### config.mk
export PLATFORM = ihp-sg13g2
export DESIGN_NAME = lieat_ifu_bpuque
export DESIGN_NICKNAME = d
export VERILOG_FILES = /design/src/rtl/lieat_ifu_bpuque.sv
export SDC_FILE = /design/constraint.sdc
export NUM_CORES = 1
export LEC_CHECK = 0
export BUFFER_PORTS_ARGS = -buffer_cell sg13g2_buf_2
export CAP_MARGIN = 20
export CORE_UTILIZATION = 30
export DETAILED_ROUTE_END_ITERATION = 7
export PLACE_DENSITY = 0.49
export REMOVE_ABC_BUFFERS = 1
export SLEW_MARGIN = 30
export SYNTH_ARGS = -nofsm -noshare
export SYNTH_HDL_FRONTEND = slang
export SYNTH_SLANG_ARGS = --single-unit
### constraint.sdc
create_clock -name clk -period 3.79 [get_ports clk]
set_input_delay 0.758 -clock clk [delete_from_list [all_inputs] [get_ports clk]]
set_output_delay 0.758 -clock clk [all_outputs]
set_load 0.005 [all_outputs]
### src/rtl/lieat_ifu_bpuque.sv
// In-flight conditional-branch queue between IFU prediction and EXU resolution.
// Pops in program order, drives predictor training, and squashes younger entries on mispredict.
module lieat_ifu_bpuque #(
    parameter int unsigned DEPTH = 4,
    parameter int unsigned IDX_W = 5
) (
    input  logic                         clk,
    input  logic                         rst,
    input  logic                         prdt_valid,
    output logic                         prdt_ready,
    input  logic [IDX_W-1:0]             prdt_index,
    input  logic                         prdt_taken,
    input  logic                         rslv_valid,
    input  logic                         rslv_taken,
    input  logic                         flush,
    output logic                         callback_en,
    output logic [IDX_W-1:0]             callback_index,
    output logic                         callback_result,
    output logic                         mispredict,
    output logic                         rslv_err,
    output logic [$clog2(DEPTH+1)-1:0]   count
);

    localparam int unsigned PTR_W = $clog2(DEPTH);
    localparam int unsigned CNT_W = $clog2(DEPTH + 1);

    logic [IDX_W-1:0] idx_mem [DEPTH];
    logic [DEPTH-1:0] tkn_mem;

    logic [PTR_W-1:0] rp_q, rp_d;
    logic [PTR_W-1:0] wp_q, wp_d;
    logic [CNT_W-1:0] cnt_q, cnt_d;

    logic             cb_en_q;
    logic [IDX_W-1:0] cb_idx_q, cb_idx_d;
    logic             cb_res_q, cb_res_d;
    logic             mis_q, err_q;

    logic             push, pop, empty, mis, kill, wr_en, err;
    logic [IDX_W-1:0] head_idx;
    logic             head_tkn;

    assign prdt_ready = (cnt_q != CNT_W'(DEPTH));
    assign empty      = (cnt_q == '0);
    assign head_idx   = idx_mem[rp_q];
    assign head_tkn   = tkn_mem[rp_q];

    always_comb begin
        push     = prdt_valid & prdt_ready;
        pop      = rslv_valid & ~empty;
        err      = rslv_valid & empty;
        mis      = pop & (rslv_taken != head_tkn);
        // Mispredict or flush means every still-queued entry is wrong-path.
        kill     = mis | flush;
        wr_en    = push & ~kill;
        rp_d     = rp_q;
        wp_d     = wp_q;
        cnt_d    = cnt_q;
        cb_idx_d = cb_idx_q;
        cb_res_d = cb_res_q;

        if (pop) begin
            cb_idx_d = head_idx;
            cb_res_d = rslv_taken;
        end

        if (kill) begin
            rp_d  = '0;
            wp_d  = '0;
            cnt_d = '0;
        end else begin
            if (pop) begin
                rp_d = rp_q + PTR_W'(1);
            end
            if (push) begin
                wp_d = wp_q + PTR_W'(1);
            end
            unique case ({push, pop})
                2'b10:   cnt_d = cnt_q + CNT_W'(1);
                2'b01:   cnt_d = cnt_q - CNT_W'(1);
                default: cnt_d = cnt_q;
            endcase
        end
    end

    always_ff @(posedge clk) begin
        if (rst) begin
            rp_q     <= '0;
            wp_q     <= '0;
            cnt_q    <= '0;
            cb_en_q  <= 1'b0;
            cb_idx_q <= '0;
            cb_res_q <= 1'b0;
            mis_q    <= 1'b0;
            err_q    <= 1'b0;
        end else begin
            rp_q     <= rp_d;
            wp_q     <= wp_d;
            cnt_q    <= cnt_d;
            cb_en_q  <= pop;
            cb_idx_q <= cb_idx_d;
            cb_res_q <= cb_res_d;
            mis_q    <= mis;
            err_q    <= err;
        end
    end

    // Payload storage needs no reset: count gates every read.
    always_ff @(posedge clk) begin
        if (!rst && wr_en) begin
            idx_mem[wp_q] <= prdt_index;
            tkn_mem[wp_q] <= prdt_taken;
        end
    end

    assign callback_en     = cb_en_q;
    assign callback_index  = cb_idx_q;
    assign callback_result = cb_res_q;
    assign mispredict      = mis_q;
    assign rslv_err        = err_q;
    assign count           = cnt_q;

endmodule

### Word-level counts from Yosys, hierarchy flattened

Memories as Yosys holds them, arrays and structs flattened. A register that Yosys moved wholly into a read port is not among the register bits.
Index checks and enable logic that the tools add are counted.
Widths: inputs -> output; s select.

| word-level totals | value |
|---|---|
| register bits after elaboration | 15 |
| bits in latches | 0 |
| bits in writable memories | 20 |
| ROM bits | 0 |
| output and inout port bits | 13 |
| logic and storage cells | 42 |
| memories | 1 |

Memories:

| name | words | bits a word | rd ports | clocked after Yosys merged registers in | write ports | RTL line | text |
|---|---|---|---|---|---|---|---|
| idx_mem | 4 | 5 | 1 | 1 | 1 | 27 | `logic [IDX_W-1:0] idx_mem [DEPTH];` |

| operators by class | value |
|---|---|
| $add $sub $neg | 4 |
| $mul | 0 |
| div/mod/pow operators | 0 |
| order comparisons | 3 |
| eq/ne operators | 4 |
| shift-type cells | 0 |
| muxes and demuxes | 8 |
| bitwise logic cells | 8 |
| reductions and logical operators | 6 |

Operators with widths:

| operator | count |
|---|---|
| $lt 2x3->1 const B | 2 |
| $pmux 3 s2 | 1 |
| $and 1x1->1 | 5 |
| $add 2x1->2 const B | 2 |
| $bwmux 4 | 1 |
| $mux 1 | 4 |
| $add 3x1->3 const B | 1 |
| $logic_not 3->1 | 1 |
| $ne 3x3->1 const B | 1 |
| $sub 3x1->3 const B | 1 |
| $bmux 1 s2 | 1 |
| $demux 1 s2 | 1 |
| $eq 2x1->1 const B | 1 |
| $eq 2x2->1 const B | 1 |
| $ge 2x1->1 const B | 1 |
| $logic_and 1x1->1 | 2 |
| $not 1->1 | 2 |
| $reduce_bool 2->1 | 1 |
| $reduce_or 2->1 | 1 |
| $logic_not 1->1 | 1 |
| $ne 1x1->1 | 1 |
| $or 1x1->1 | 1 |

### Depth between registers and ports, before layout

Gate-level depths: netlist of run 1.

| logic depth | value |
|---|---|
| word-level depth | 10 |
| gate-level depth with buffers | 8 |
| gate-level depth less buffers | 5 |

### Worst setup path after synthesis of run 1

Ideal clock, no wire load.

| timing | value |
|---|---|
| path kind | input to register |
| start | input rst |
| end | memory idx_mem[0][0] |
| library setup time | 0.122 ns |
| arrival time | 1.533 ns |
| data required time | 3.668 ns |
| setup slack | 2.136 ns |
| cell stages on the path | 4 |
| path buffers | 1 |
| cells stage by stage | buf_1 > or2_2 > nor4_2 > mux2_1 |

| on the way | value |
|---|---|
| longest elaborated chain between the ends | 4 |

Ends and longest elaborated chain:

| element | RTL line | text |
|---|---|---|
| start: declaration | 8 | `input logic rst,` |
| $logic_not 1->1 | 110 | `if (!rst && wr_en) begin` |
| $logic_and 1x1->1 | 110 |  |
| $mux 1 | 110 |  |
| $mux 1 (not written as such) | 111 | `idx_mem[wp_q] <= prdt_index;` |
| end: declaration | 27 |  |

Every way passes these cells.

### Worst setup path in the final report of run 1

| timing | value |
|---|---|
| start | register rp_q[0] |
| end | memory idx_mem[3][4] |

| on the way | value |
|---|---|
| longest elaborated chain between the ends | 10 |

Ends and longest elaborated chain:

| element | RTL line | text |
|---|---|---|
| start: declaration | 30 | `logic [PTR_W-1:0] rp_q, rp_d;` |
| start signal: assignment | 97 | `rp_q <= rp_d;` |
| $bmux 1 s2 | 46 | `assign head_tkn = tkn_mem[rp_q];` |
| $mux 1 (not written as such) | 46 |  |
| $ne 1x1->1 | 52 | `mis = pop & (rslv_taken != head_tkn);` |
| $and 1x1->1 | 52 |  |
| $or 1x1->1 | 54 | `kill = mis \| flush;` |
| $not 1->1 | 55 | `wr_en = push & ~kill;` |
| $and 1x1->1 | 55 |  |
| $logic_and 1x1->1 | 110 |  |
| $mux 1 | 110 |  |
| $mux 1 (not written as such) | 111 |  |

Every way passes these cells. The select of a mux whose other input is x is not followed.

==> reports/summary.txt, run 1 <==
TritonCTS Buffers -> 9
CP max-delay cell -> nand4_1
Most frequent cells in the layout -> 40 x dfrbpq_1, 40 x tiehi, 25 x mux2_1
Period utilisation layout -> 50.2%
Post-CTS Hold Buffers -> 0
Initial Util -> 31.5%
Main flop type after synthesis -> dfrbpq_1
Clock Tree Root -> buf_4
Yosys warns -> 1
Fin crit period -> 1.90 ns
DRC Markers -> 0
Initial DRC Count -> 43
Total wire length -> 5.22 mm
Crit-path max FO -> 8
Fill count -> 693
Count of cell types in the netlist -> 30
Clk_skew -> 0.00718 ns
Count of input and output buffers -> 24
Ratio of cells with drive above 1 in the final layout -> 18.1%
CTS max path bufs -> 2
RSZ-0062 raised after global routing -> no
Antenna diodes -> 0
DR WL Metal3 -> 2.74 mm
Max-fanout violation count -> 0
Critical path type -> flip-flop to flip-flop
Global Route Usage Sum -> 3.98%
CTS sink cnt -> 40
Row count -> 27
IO Count -> 25
Crit end category -> flip-flop
DRT Metal2 WL -> 2.47 mm
Max-slew violation total from the final report -> 0
Worst Max-Slew Pin Slew -> 0.580 ns
Outcome -> finished clean
Required @ worst endpoint -> 3.90 ns
Setup violations, final -> 0
CTS resizes -> 0
H-tree Lvls -> 3
Mapped Cells -> 147
Pre-Repair DR Iteration Count -> 4
Vias in the first global route -> 1325
Relative slew slack -> 76.9%
Synth Cell Area -> 3390 um2
Wire length per cell -> 24.2 um
Routed Antenna Nets -> 0
WL Metal4 -> 14 um
Worst-path cell chain -> mux4_1 > xnor2_1 > nand2b_2 > nand4_1 > mux2_1
Routed vias -> 1189
CP arrival -> 2.01 ns
VDD IR-drop max -> 0.00208 V
Layout area overhead -> 16.5%
Pwr dens -> 223 nW/um2
Antenna violations before repair -> 0
DP HPWL -> 3.79 mm
Skew-Pair Late Insertion Delay -> 0.23 ns
Overflow after GRT -> 0
Die height -> 141 um
Fmax -> 526 MHz
First-pass GRT wire length -> 8.34 mm
CTS tree -> built
Crit path largest cell delay -> 0.48 ns
Static Leak -> 440 nW
Setup bufs post-CTS -> 0
Final hold viol count -> 0
Top delay family on crit path -> simple AND/OR/NAND/NOR gates
Die width -> 141 um
Num tapcells -> 0
Placed Cells -> 207
Seq cells post-synth -> 40
Core Util, Final -> 36.6%
Sequential share of the synthesized area -> 57.8%
Fin nets -> 230
Max-cap viol count -> 0
CP bufs+invs -> 0
CP Launch Type -> flip-flop
Via/cell ratio -> 5.50
Worst-path clk slew -> 0.04 ns
Core area -> 10800 um2
Post-route insts no fill -> 216
Largest net degree at the start of global routing -> 9
Worst hold path class -> flip-flop to flip-flop
Gpl congestion -> 0.455
Die area -> 20000 um2
Syn avg cell area -> 23.1 um2
Total Neg Setup Slack -> 0 ns
Yosys cell counts (2+ instances only):
cell type   n  area [um2]
inv_1       3        16.3
nor2b_1     2        18.1
nor4_2      2        43.5
buf_2       3        27.2
buf_1       2        14.5
a22oi_1     2        21.7
nor3_1      2        18.1
nor2_1     12        87.1
mux2_1     25         454
a21oi_1    10        90.7
dfrbpq_1   40        1960
nand2b_1    2        18.1
nand4_1     2        21.8
xnor2_1     4        58.1
nand2_1    16         116
mux4_1      6         229
per-stage QoR:
step / hold WS [ns] / cell area [um2] / worst slack, ns / total power, mW
floorplan: 0.279 / 3570 / 2.13 / 0.683
global placement: 0.290 / 3820 / 1.73 / 0.706
detailed placement: 0.290 / 3820 / 1.76 / 0.706
CTS: 0.302 / 3950 / 1.84 / 0.890
global route: 0.329 / 3950 / 1.72 / 0.916
finish: 0.297 / 3950 / 1.89 / 0.881
final timing paths:
check | from | endpoint | slack, ns | cells after the start
setup / recovery | rp_q[0]$_SDFFE_PP0P_ | idx_mem[3][4]$_DFFE_PP_ | 1.89 | 5
hold / removal | callback_result$_SDFFE_PP0P_ | callback_result$_SDFFE_PP0P_ | 0.30 | 2
setup reg to reg | rp_q[0]$_SDFFE_PP0P_ | idx_mem[3][4]$_DFFE_PP_ | 1.89 | 5
hold reg to reg | callback_result$_SDFFE_PP0P_ | callback_result$_SDFFE_PP0P_ | 0.30 | 2
state kept, by name, summed over array words and instances (netlist names):
name / count
idx_mem: 20
callback_index: 5
tkn_mem: 4
count: 3
rp_q: 2
wp_q: 2
callback_en: 1
callback_result: 1
mispredict: 1
rslv_err: 1
cells by family after synthesis:
family | after synthesis | synth area share (%)
DFF | 40 | 57.8
xor gates and xnor gates | 5 | 2.14
buffers and inverters | 10 | 3.48
muxes | 31 | 20.1
and+or+nand+nor | 47 | 12.6
AOI/OAI and AO/OA | 13 | 3.69
other | 1 | 0.214
where the power goes:
| group | internal, mW | switching [mW] | total (mW) |
|---|---|---|---|
| sequential | 0.618 | 0.0120 | 0.630 |
| combinational | 0.0405 | 0.0282 | 0.0687 |
| clock | 0.0870 | 0.0954 | 0.183 |
per-layer routing:
layer / share of wire [%] / GRT usage, %
Metal2: 47 / 8.14
Metal3: 52 / 7.76
Metal4: 0.27 / 0
Metal5: 0 / 0
final cells by class:
type | count | area [um2] | area share, %
multi-input cells | 96 | 1310 | 33.1
clock buffers | 9 | 131 | 3.31
inverters | 3 | 16.3 | 0.413
repair buffers | 28 | 247 | 6.25
flip-flops and latches | 40 | 1960 | 49.6
tie cells | 40 | 290 | 7.35
worst min-delay path, delay by kind of cell (launching register included):
kind / cells / cell delay, ns
flip-flops: 1 / 0.18
AO/OA/AOI/OAI: 1 / 0.05
AND/OR/NAND/NOR: 1 / 0.03
Note: power is estimated with default switching activity, not from simulation.
==> inputs of run 2 (changes only) <==
- ABC_AREA: not set -> 1
- PLACE_DENSITY: 0.49 -> 0.51
- clock period: 3.79 -> 1.6 ns (I/O delays scaled with it)
==> run 2 against run 1 <==
  * Critical path depth grew 4
  * Clock skew fell by 0.0043 ns
  * Cell count up 43%
  * Sequential power increased by 140%
  * Cell area rose by 9.4%
  * Global-route usage rose by 0.69 points
==> reports/summary.txt, run 2 <==
Max FFs per register -> 20 (unchanged)
Most common cell after layout, fill and taps aside -> nand2_1
Synth Cell Area -> 3610 um2 (was 3390 um2)
Count of input and output buffers -> 24 (unchanged)
CP Launch Type -> flip-flop (unchanged)
IO Count -> 25 (unchanged)
Yosys warns -> 1 (unchanged)
Routed Antenna Nets -> 0 (unchanged)
Die height -> 145 um (was 141 um)
Sequential share of the synthesized area -> 54.3% (was 57.8%)
Fin crit period -> 1.38 ns (was 1.90 ns)
Row count -> 28 (was 27)
Top cells by area, synth -> dfrbpq_1 54%, nand2_1 11%, nand4_1 7.5% (was dfrbpq_1 58%, mux2_1 13%, mux4_1 6.7%)
Global Route Usage Sum -> 4.67% (was 3.98%)
Main flop type after synthesis -> dfrbpq_1 (unchanged)
Total wire length -> 6.71 mm (was 5.22 mm)
CP max-delay cell -> dfrbpq_1 (was nand4_1)
Placed cell areas -> 4190 um2 (was 3820 um2)
Placed Cells -> 299 (was 207)
H-tree Lvls -> 3 (unchanged)
Seq cells post-synth -> 40 (unchanged)
Synth top area share -> 54.3% (was 57.8%)
Worst Max-Slew Pin Slew -> 0.339 ns (was 0.580 ns)
First-pass GRT wire length -> 10.7 mm (was 8.34 mm)
Largest net degree at the start of global routing -> 9 (unchanged)
Outcome -> finished clean (unchanged)
Initial Util -> 31.3% (was 31.5%)
Required @ worst endpoint -> 1.72 ns (was 3.90 ns)
Via/cell ratio -> 5.42 (was 5.50)
VDD IR-drop max -> 0.00386 V (was 0.00208 V)
Total Neg Setup Slack -> 0 ns (unchanged)
Vias in the first global route -> 1737 (was 1325)
Most common cell in the netlist -> nand2_1 (was dfrbpq_1)
Core area -> 11500 um2 (was 10800 um2)
Max-cap viol count -> 0 (unchanged)
Largest register by flop count -> idx_mem (unchanged)
TritonCTS Buffers -> 9 (unchanged)
Post-route insts no fill -> 308 (was 216)
Worst hold path class -> input pin to flip-flop (was flip-flop to flip-flop)
Crit end category -> flip-flop (unchanged)
Pre-Repair DR Iteration Count -> 4 (unchanged)
CTS resizes -> 0 (unchanged)
Wire length per cell -> 21.8 um (was 24.2 um)
Syn avg cell area -> 16.3 um2 (was 23.1 um2)
Initial DRC Count -> 58 (was 43)
Die width -> 145 um (was 141 um)
Setup violations, final -> 0 (unchanged)
CTS max path bufs -> 2 (unchanged)
Ratio of cells with drive above 1 in the final layout -> 15.9% (was 18.1%)
Final hold viol count -> 0 (unchanged)
Setup bufs post-CTS -> 0 (unchanged)
Crit-path max FO -> 8 (unchanged)
Top cells by count, synth -> 57 x nand2_1, 40 x dfrbpq_1, 25 x nand4_1 (was 40 x dfrbpq_1, 25 x mux2_1, 16 x nand2_1)
Count of cell types in the netlist -> 23 (was 30)
Most frequent cells in the layout -> 57 x nand2_1, 40 x dfrbpq_1, 40 x tiehi (was 40 x dfrbpq_1, 40 x tiehi, 25 x mux2_1)
Antenna diodes -> 0 (unchanged)
Fmax -> 723 MHz (was 526 MHz)
Clk_skew -> 0.00285 ns (was 0.00718 ns)
Max-fanout violation count -> 0 (unchanged)
CTS tree -> built (unchanged)
DRC Markers -> 0 (unchanged)
Post-CTS Hold Buffers -> 0 (unchanged)
Die area -> 20900 um2 (was 20000 um2)
Mapped Cells -> 221 (was 147)
Final Cell Area -> 4320 um2 (was 3950 um2)
Pwr dens -> 482 nW/um2 (was 223 nW/um2)
Worst-path cell chain -> nor2_2 > nand2_2 > nand2_2 > inv_2 > nand3_1 > buf_1 > buf_1 > nand4_1 > nand2_1 (was mux4_1 > xnor2_1 > nand2b_2 > nand4_1 > mux2_1)
CTS sink cnt -> 40 (unchanged)
Overflow after GRT -> 0 (unchanged)
Max-slew violation total from the final report -> 0 (unchanged)
Static Leak -> 457 nW (was 440 nW)
Crit path largest cell delay -> 0.26 ns (was 0.48 ns)
RSZ-0062 raised after global routing -> no (unchanged)
Top delay family on crit path -> simple AND/OR/NAND/NOR gates (unchanged)
Skew-Pair Late Insertion Delay -> 0.23 ns (about the same)
Clock Tree Root -> buf_4 (unchanged)
Antenna violations before repair -> 0 (unchanged)
Critical path type -> flip-flop to flip-flop (unchanged)
Layout area overhead -> 19.7% (was 16.5%)
DP HPWL -> 5.24 mm (was 3.79 mm)
Gpl congestion -> 0.453 (was 0.455)
Relative slew slack -> 86.5% (was 76.9%)
Period utilisation layout -> 86.4% (was 50.2%)
Hold Slack -> 0.237 ns (was 0.297 ns)
Cell accounting for the most synthesized area -> dfrbpq_1 (unchanged)
Routed vias -> 1670 (was 1189)
Worst-path clk slew -> 0.04 ns (about the same)
CP arrival -> 1.50 ns (was 2.01 ns)
Fin nets -> 322 (was 230)
Num tapcells -> 0 (unchanged)
CP bufs+invs -> 3 (was 0)
-- run 2: cell types whose count changed after synthesis, sizes merged, moves of 6 or more --
cell / previous run / this run
o21ai: 0 / 8
inv: 3 / 14
nand3: 0 / 9
mux4: 6 / 0
nand2: 17 / 63
nand4: 2 / 25
mux2: 25 / 6
-- run 2: metrics by stage --
| stage | util, % | setup WS (ns) | power [mW] |
|---|---|---|---|
| floorplan | - | -0.0521 | 1.61 |
| global placement | 36.3 | 0.245 | 1.67 |
| detailed placement | 36.3 | 0.235 | 1.68 |
| CTS | 37.5 | 0.236 | 2.10 |
| global route | 37.5 | 0.0717 | 2.17 |
| finish | 37.5 | 0.218 | 2.08 |
-- run 2: final cells by class --
type                    instances  area [um2]
clock buffers                   9         131
repair buffers                 48         394
multi-input cells             157        1460
tie cells                      40         290
fillers                       784        7210
inverters                      14        88.9
flip-flops and latches         40        1960
-- run 2: power by group --
part / switching [mW] / internal [mW]
sequential: 0.0282 / 1.46
combinational: 0.0976 / 0.0715
clock: 0.217 / 0.206
-- run 2: final timing paths --
kind,start,endpoint,slack (ns),cells after the start
worst min register to register,idx_mem[2][0]$_DFFE_PP_,idx_mem[2][0]$_DFFE_PP_,0.29,2
worst max-delay path,count[0]$_SDFFE_PP0P_,idx_mem[3][3]$_DFFE_PP_,0.22,9
worst max register to register,count[0]$_SDFFE_PP0P_,idx_mem[3][3]$_DFFE_PP_,0.22,9
worst min-delay path,rst,callback_en$_SDFF_PP0_,0.24,2
-- run 2: layer usage --
layer	track usage, %	wire length (um)
Metal2	11.7	3450
Metal4	0	173
Metal5	0	0
Metal3	7.50	3090
-- run 2: cells by family (layout without fill, tap and decap cells) --
logic type | count (synthesis) | in the layout | share of synthesized area (%)
xor+xnor | 3 | 3 | 1.21
compound gates | 27 | 27 | 7.03
other cells | 1 | 40 | 0.201
mux | 6 | 6 | 3.02
buf+inv | 23 | 71 | 5.13
flops | 40 | 40 | 54.3
simple gates | 121 | 121 | 29.1
-- run 2: worst reg2reg max path: cells and delay by family, from the launching register on --
kind / cells / stage delay, ns
and+or+nand+nor: 6 / 0.59
DFF: 1 / 0.26
buffers and inverters: 3 / 0.41
==> inputs of run 3 (changes only) <==
- CORE_ASPECT_RATIO: not set -> 1.1
- CORE_UTILIZATION: 30 -> 52
- PLACE_DENSITY: 0.51 -> 0.79
==> run 3 against run 2 <==
  * Clock power barely moved
  * Non-clock buffer count fell by 10
  * Via count fell by 1.7%
  * Routed wire length fell by 8.1%
  * First-iteration DRC count rose by 79%
  * Core utilization rose by 27 points
  * Sequential share of layout area rose by 0.79 points
  * Largest cell class unchanged
==> reports/summary.txt, run 3 (synthesis gave the netlist of run 2 again) <==
Outcome -> finished clean (unchanged)
CP arrival -> 1.54 ns (was 1.50 ns)
Ratio of cells with drive above 1 in the final layout -> 16.1% (was 15.9%)
DRC Markers -> 0 (unchanged)
Total wire length -> 6.17 mm (was 6.71 mm)
Wire length per cell -> 20.7 um (was 21.8 um)
Post-CTS Hold Buffers -> 0 (unchanged)
CTS max path bufs -> 2 (unchanged)
DP HPWL -> 4.64 mm (was 5.24 mm)
Period utilisation layout -> 89.2% (was 86.4%)
H-tree Lvls -> 3 (unchanged)
Die area -> 14000 um2 (was 20900 um2)
Worst Max-Slew Pin Slew -> 0.355 ns (was 0.339 ns)
Most common cell after layout, fill and taps aside -> nand2_1 (unchanged)
Clock Tree Root -> buf_4 (unchanged)
Most frequent cells in the layout -> 57 x nand2_1, 40 x dfrbpq_1, 40 x tiehi (unchanged)
Worst-case hold path end point -> mispredict$_SDFF_PP0_ (was callback_en$_SDFF_PP0_)
Worst R2R Path Depth -> 9 (unchanged)
Sw Pwr -> 338 uW (was 343 uW)
Max-fanout violation count -> 0 (unchanged)
Layout area overhead -> 17.6% (was 19.7%)
Skew-Pair Late Insertion Delay -> 0.23 ns (about the same)
Initial Util -> 55.1% (was 31.3%)
Die width -> 114 um (was 145 um)
Fin nets -> 312 (was 322)
Placement Setup Slack -> 0.185 ns (was 0.235 ns)
Largest register by flop count -> idx_mem (unchanged)
Pre-Repair DR Iteration Count -> 4 (unchanged)
Max-slew violation total from the final report -> 0 (unchanged)
Gpl congestion -> 0.454 (was 0.453)
CTS resizes -> 0 (unchanged)
Via/cell ratio -> 5.51 (was 5.42)
Worst hold path class -> input pin to flip-flop (unchanged)
TritonCTS Buffers -> 9 (unchanged)
Required @ worst endpoint -> 1.71 ns (was 1.72 ns)
Num tapcells -> 0 (unchanged)
Die height -> 122 um (was 145 um)
Worst-path clk slew -> 0.05 ns (was 0.04 ns)
Internal power -> 1.74 mW (about the same)
Relative slew slack -> 85.8% (was 86.5%)
Global Route Usage Sum -> 6.76% (was 4.67%)
Vias in the first global route -> 1608 (was 1737)
Setup bufs post-CTS -> 0 (unchanged)
Max-cap viol count -> 0 (unchanged)
Routed vias -> 1642 (was 1670)
CTS sink cnt -> 40 (unchanged)
First-pass GRT wire length -> 9.95 mm (was 10.7 mm)
Flop pwr share -> 71.8% (was 71.5%)
Clock power frac -> 20.3% (about the same)
Setup violations, final -> 0 (unchanged)
Fin crit period -> 1.43 ns (was 1.38 ns)
Row count -> 22 (was 28)
IO Count -> 25 (unchanged)
VDD IR-drop max -> 0.00805 V (was 0.00386 V)
FF-to-FF End -> idx_mem[2][3]$_DFFE_PP_ (was idx_mem[3][3]$_DFFE_PP_)
Count of input and output buffers -> 24 (unchanged)
Routed Antenna Nets -> 0 (unchanged)
Placed cell areas -> 4120 um2 (was 4190 um2)
Fill count -> 359 (was 784)
Switching part of the total -> 16.3% (was 16.5%)
Fmax -> 701 MHz (was 723 MHz)
Final Cell Area -> 4250 um2 (was 4320 um2)
Overflow after GRT -> 0 (unchanged)
Reg-to-reg critical path startpoint -> rp_q[0]$_SDFFE_PP0P_ (was count[0]$_SDFFE_PP0P_)
Critical path type -> flip-flop to flip-flop (unchanged)
Final hold viol count -> 0 (unchanged)
Largest net degree at the start of global routing -> 9 (unchanged)
Final Worst Setup Slack -> 0.173 ns (was 0.218 ns)
Antenna diodes -> 0 (unchanged)
RSZ-0062 raised after global routing -> no (unchanged)
Worst hold start -> rst (unchanged)
Static Leak -> 157 nW (was 457 nW)
Clk_skew -> 0.00718 ns (was 0.00285 ns)
Crit-path max FO -> 8 (unchanged)
Initial DRC Count -> 104 (was 58)
Core area -> 6550 um2 (was 11500 um2)
Crit end category -> flip-flop (unchanged)
Antenna violations before repair -> 0 (unchanged)
Total Neg Setup Slack -> 0 ns (unchanged)
Pwr dens -> 488 nW/um2 (was 482 nW/um2)
Max FFs per register -> 20 (unchanged)
Combinational power share -> 7.9% (was 8.1%)
Worst Hold Depth -> 2 (unchanged)
CTS tree -> built (unchanged)
R2R setup slack -> 0.17 ns (was 0.22 ns)
CP Launch Type -> flip-flop (unchanged)
run 3: changes by cell type in the layout (fill, tap and decap cells not counted):
cell and change:
buf_2 -1, buf_1 -9
run 3: worst max-delay path by stage:
stage	cells after the start	slack [ns]	startpoint	to
after floorplan	8	-0.05	rp_q[0]$_SDFFE_PP0P_	idx_mem[0][0]$_DFFE_PP_
after global placement	6	0.20	rst	idx_mem[0][3]$_DFFE_PP_
after detailed placement	6	0.19	rst	idx_mem[0][3]$_DFFE_PP_
after CTS	9	0.20	count[0]$_SDFFE_PP0P_	idx_mem[3][0]$_DFFE_PP_
after global routing	9	0.02	rp_q[0]$_SDFFE_PP0P_	idx_mem[0][4]$_DFFE_PP_
final	9	0.17	rp_q[0]$_SDFFE_PP0P_	idx_mem[2][3]$_DFFE_PP_
run 3: worst max-delay path, cell delays in order, from the launching register on:
cell and delay [ns]:
dfrbpq_1 0.30, inv_4 0.09, nand2_1 0.05, nand3_1 0.10, nand3_1 0.07, nand3_1 0.27, buf_1 0.16, buf_1 0.15
nand4_1 0.07, nand2_1 0.05
run 3: cell type report:
cell class | instances | area, um2 | share of cell area (%)
Sequential cell | 40 | 1960 | 46.2
Multi-Input combinational cell | 157 | 1460 | 34.3
Timing Repair Buffer | 38 | 319 | 7.52
Tie cell | 40 | 290 | 6.84
Clock buffer | 9 | 131 | 3.08
Inverter | 14 | 88.9 | 2.09
run 3: per-layer routing:
metal   GRT usage [%]  up-vias  wire length, um
Metal1              -      900                -
Metal2           18.7      703             3530
Metal3           9.45       37             2480
Metal4              0        2              145
Metal5              0        -               13
run 3: power by group through the flow:
stage          Combinational [mW]  Sequential [mW]  Clock, mW
2_1_floorplan               0.109             1.50          0
3_3_place_gp                0.160             1.50          0
3_5_place_dp                0.163             1.51          0
4_1_cts                     0.164             1.49      0.435
5_1_grt                     0.188             1.49      0.475
6_report                    0.164             1.49      0.421
run 3: per-stage QoR:
step	utilization [%]	hold slack (ns)	total power [mW]	instances
floorplan	-	0.263	1.61	251
global placement	62.9	0.274	1.66	289
detailed placement	62.9	0.276	1.67	289
CTS	64.9	0.243	2.09	298
global route	64.9	0.240	2.16	298
finish	64.9	0.252	2.07	298
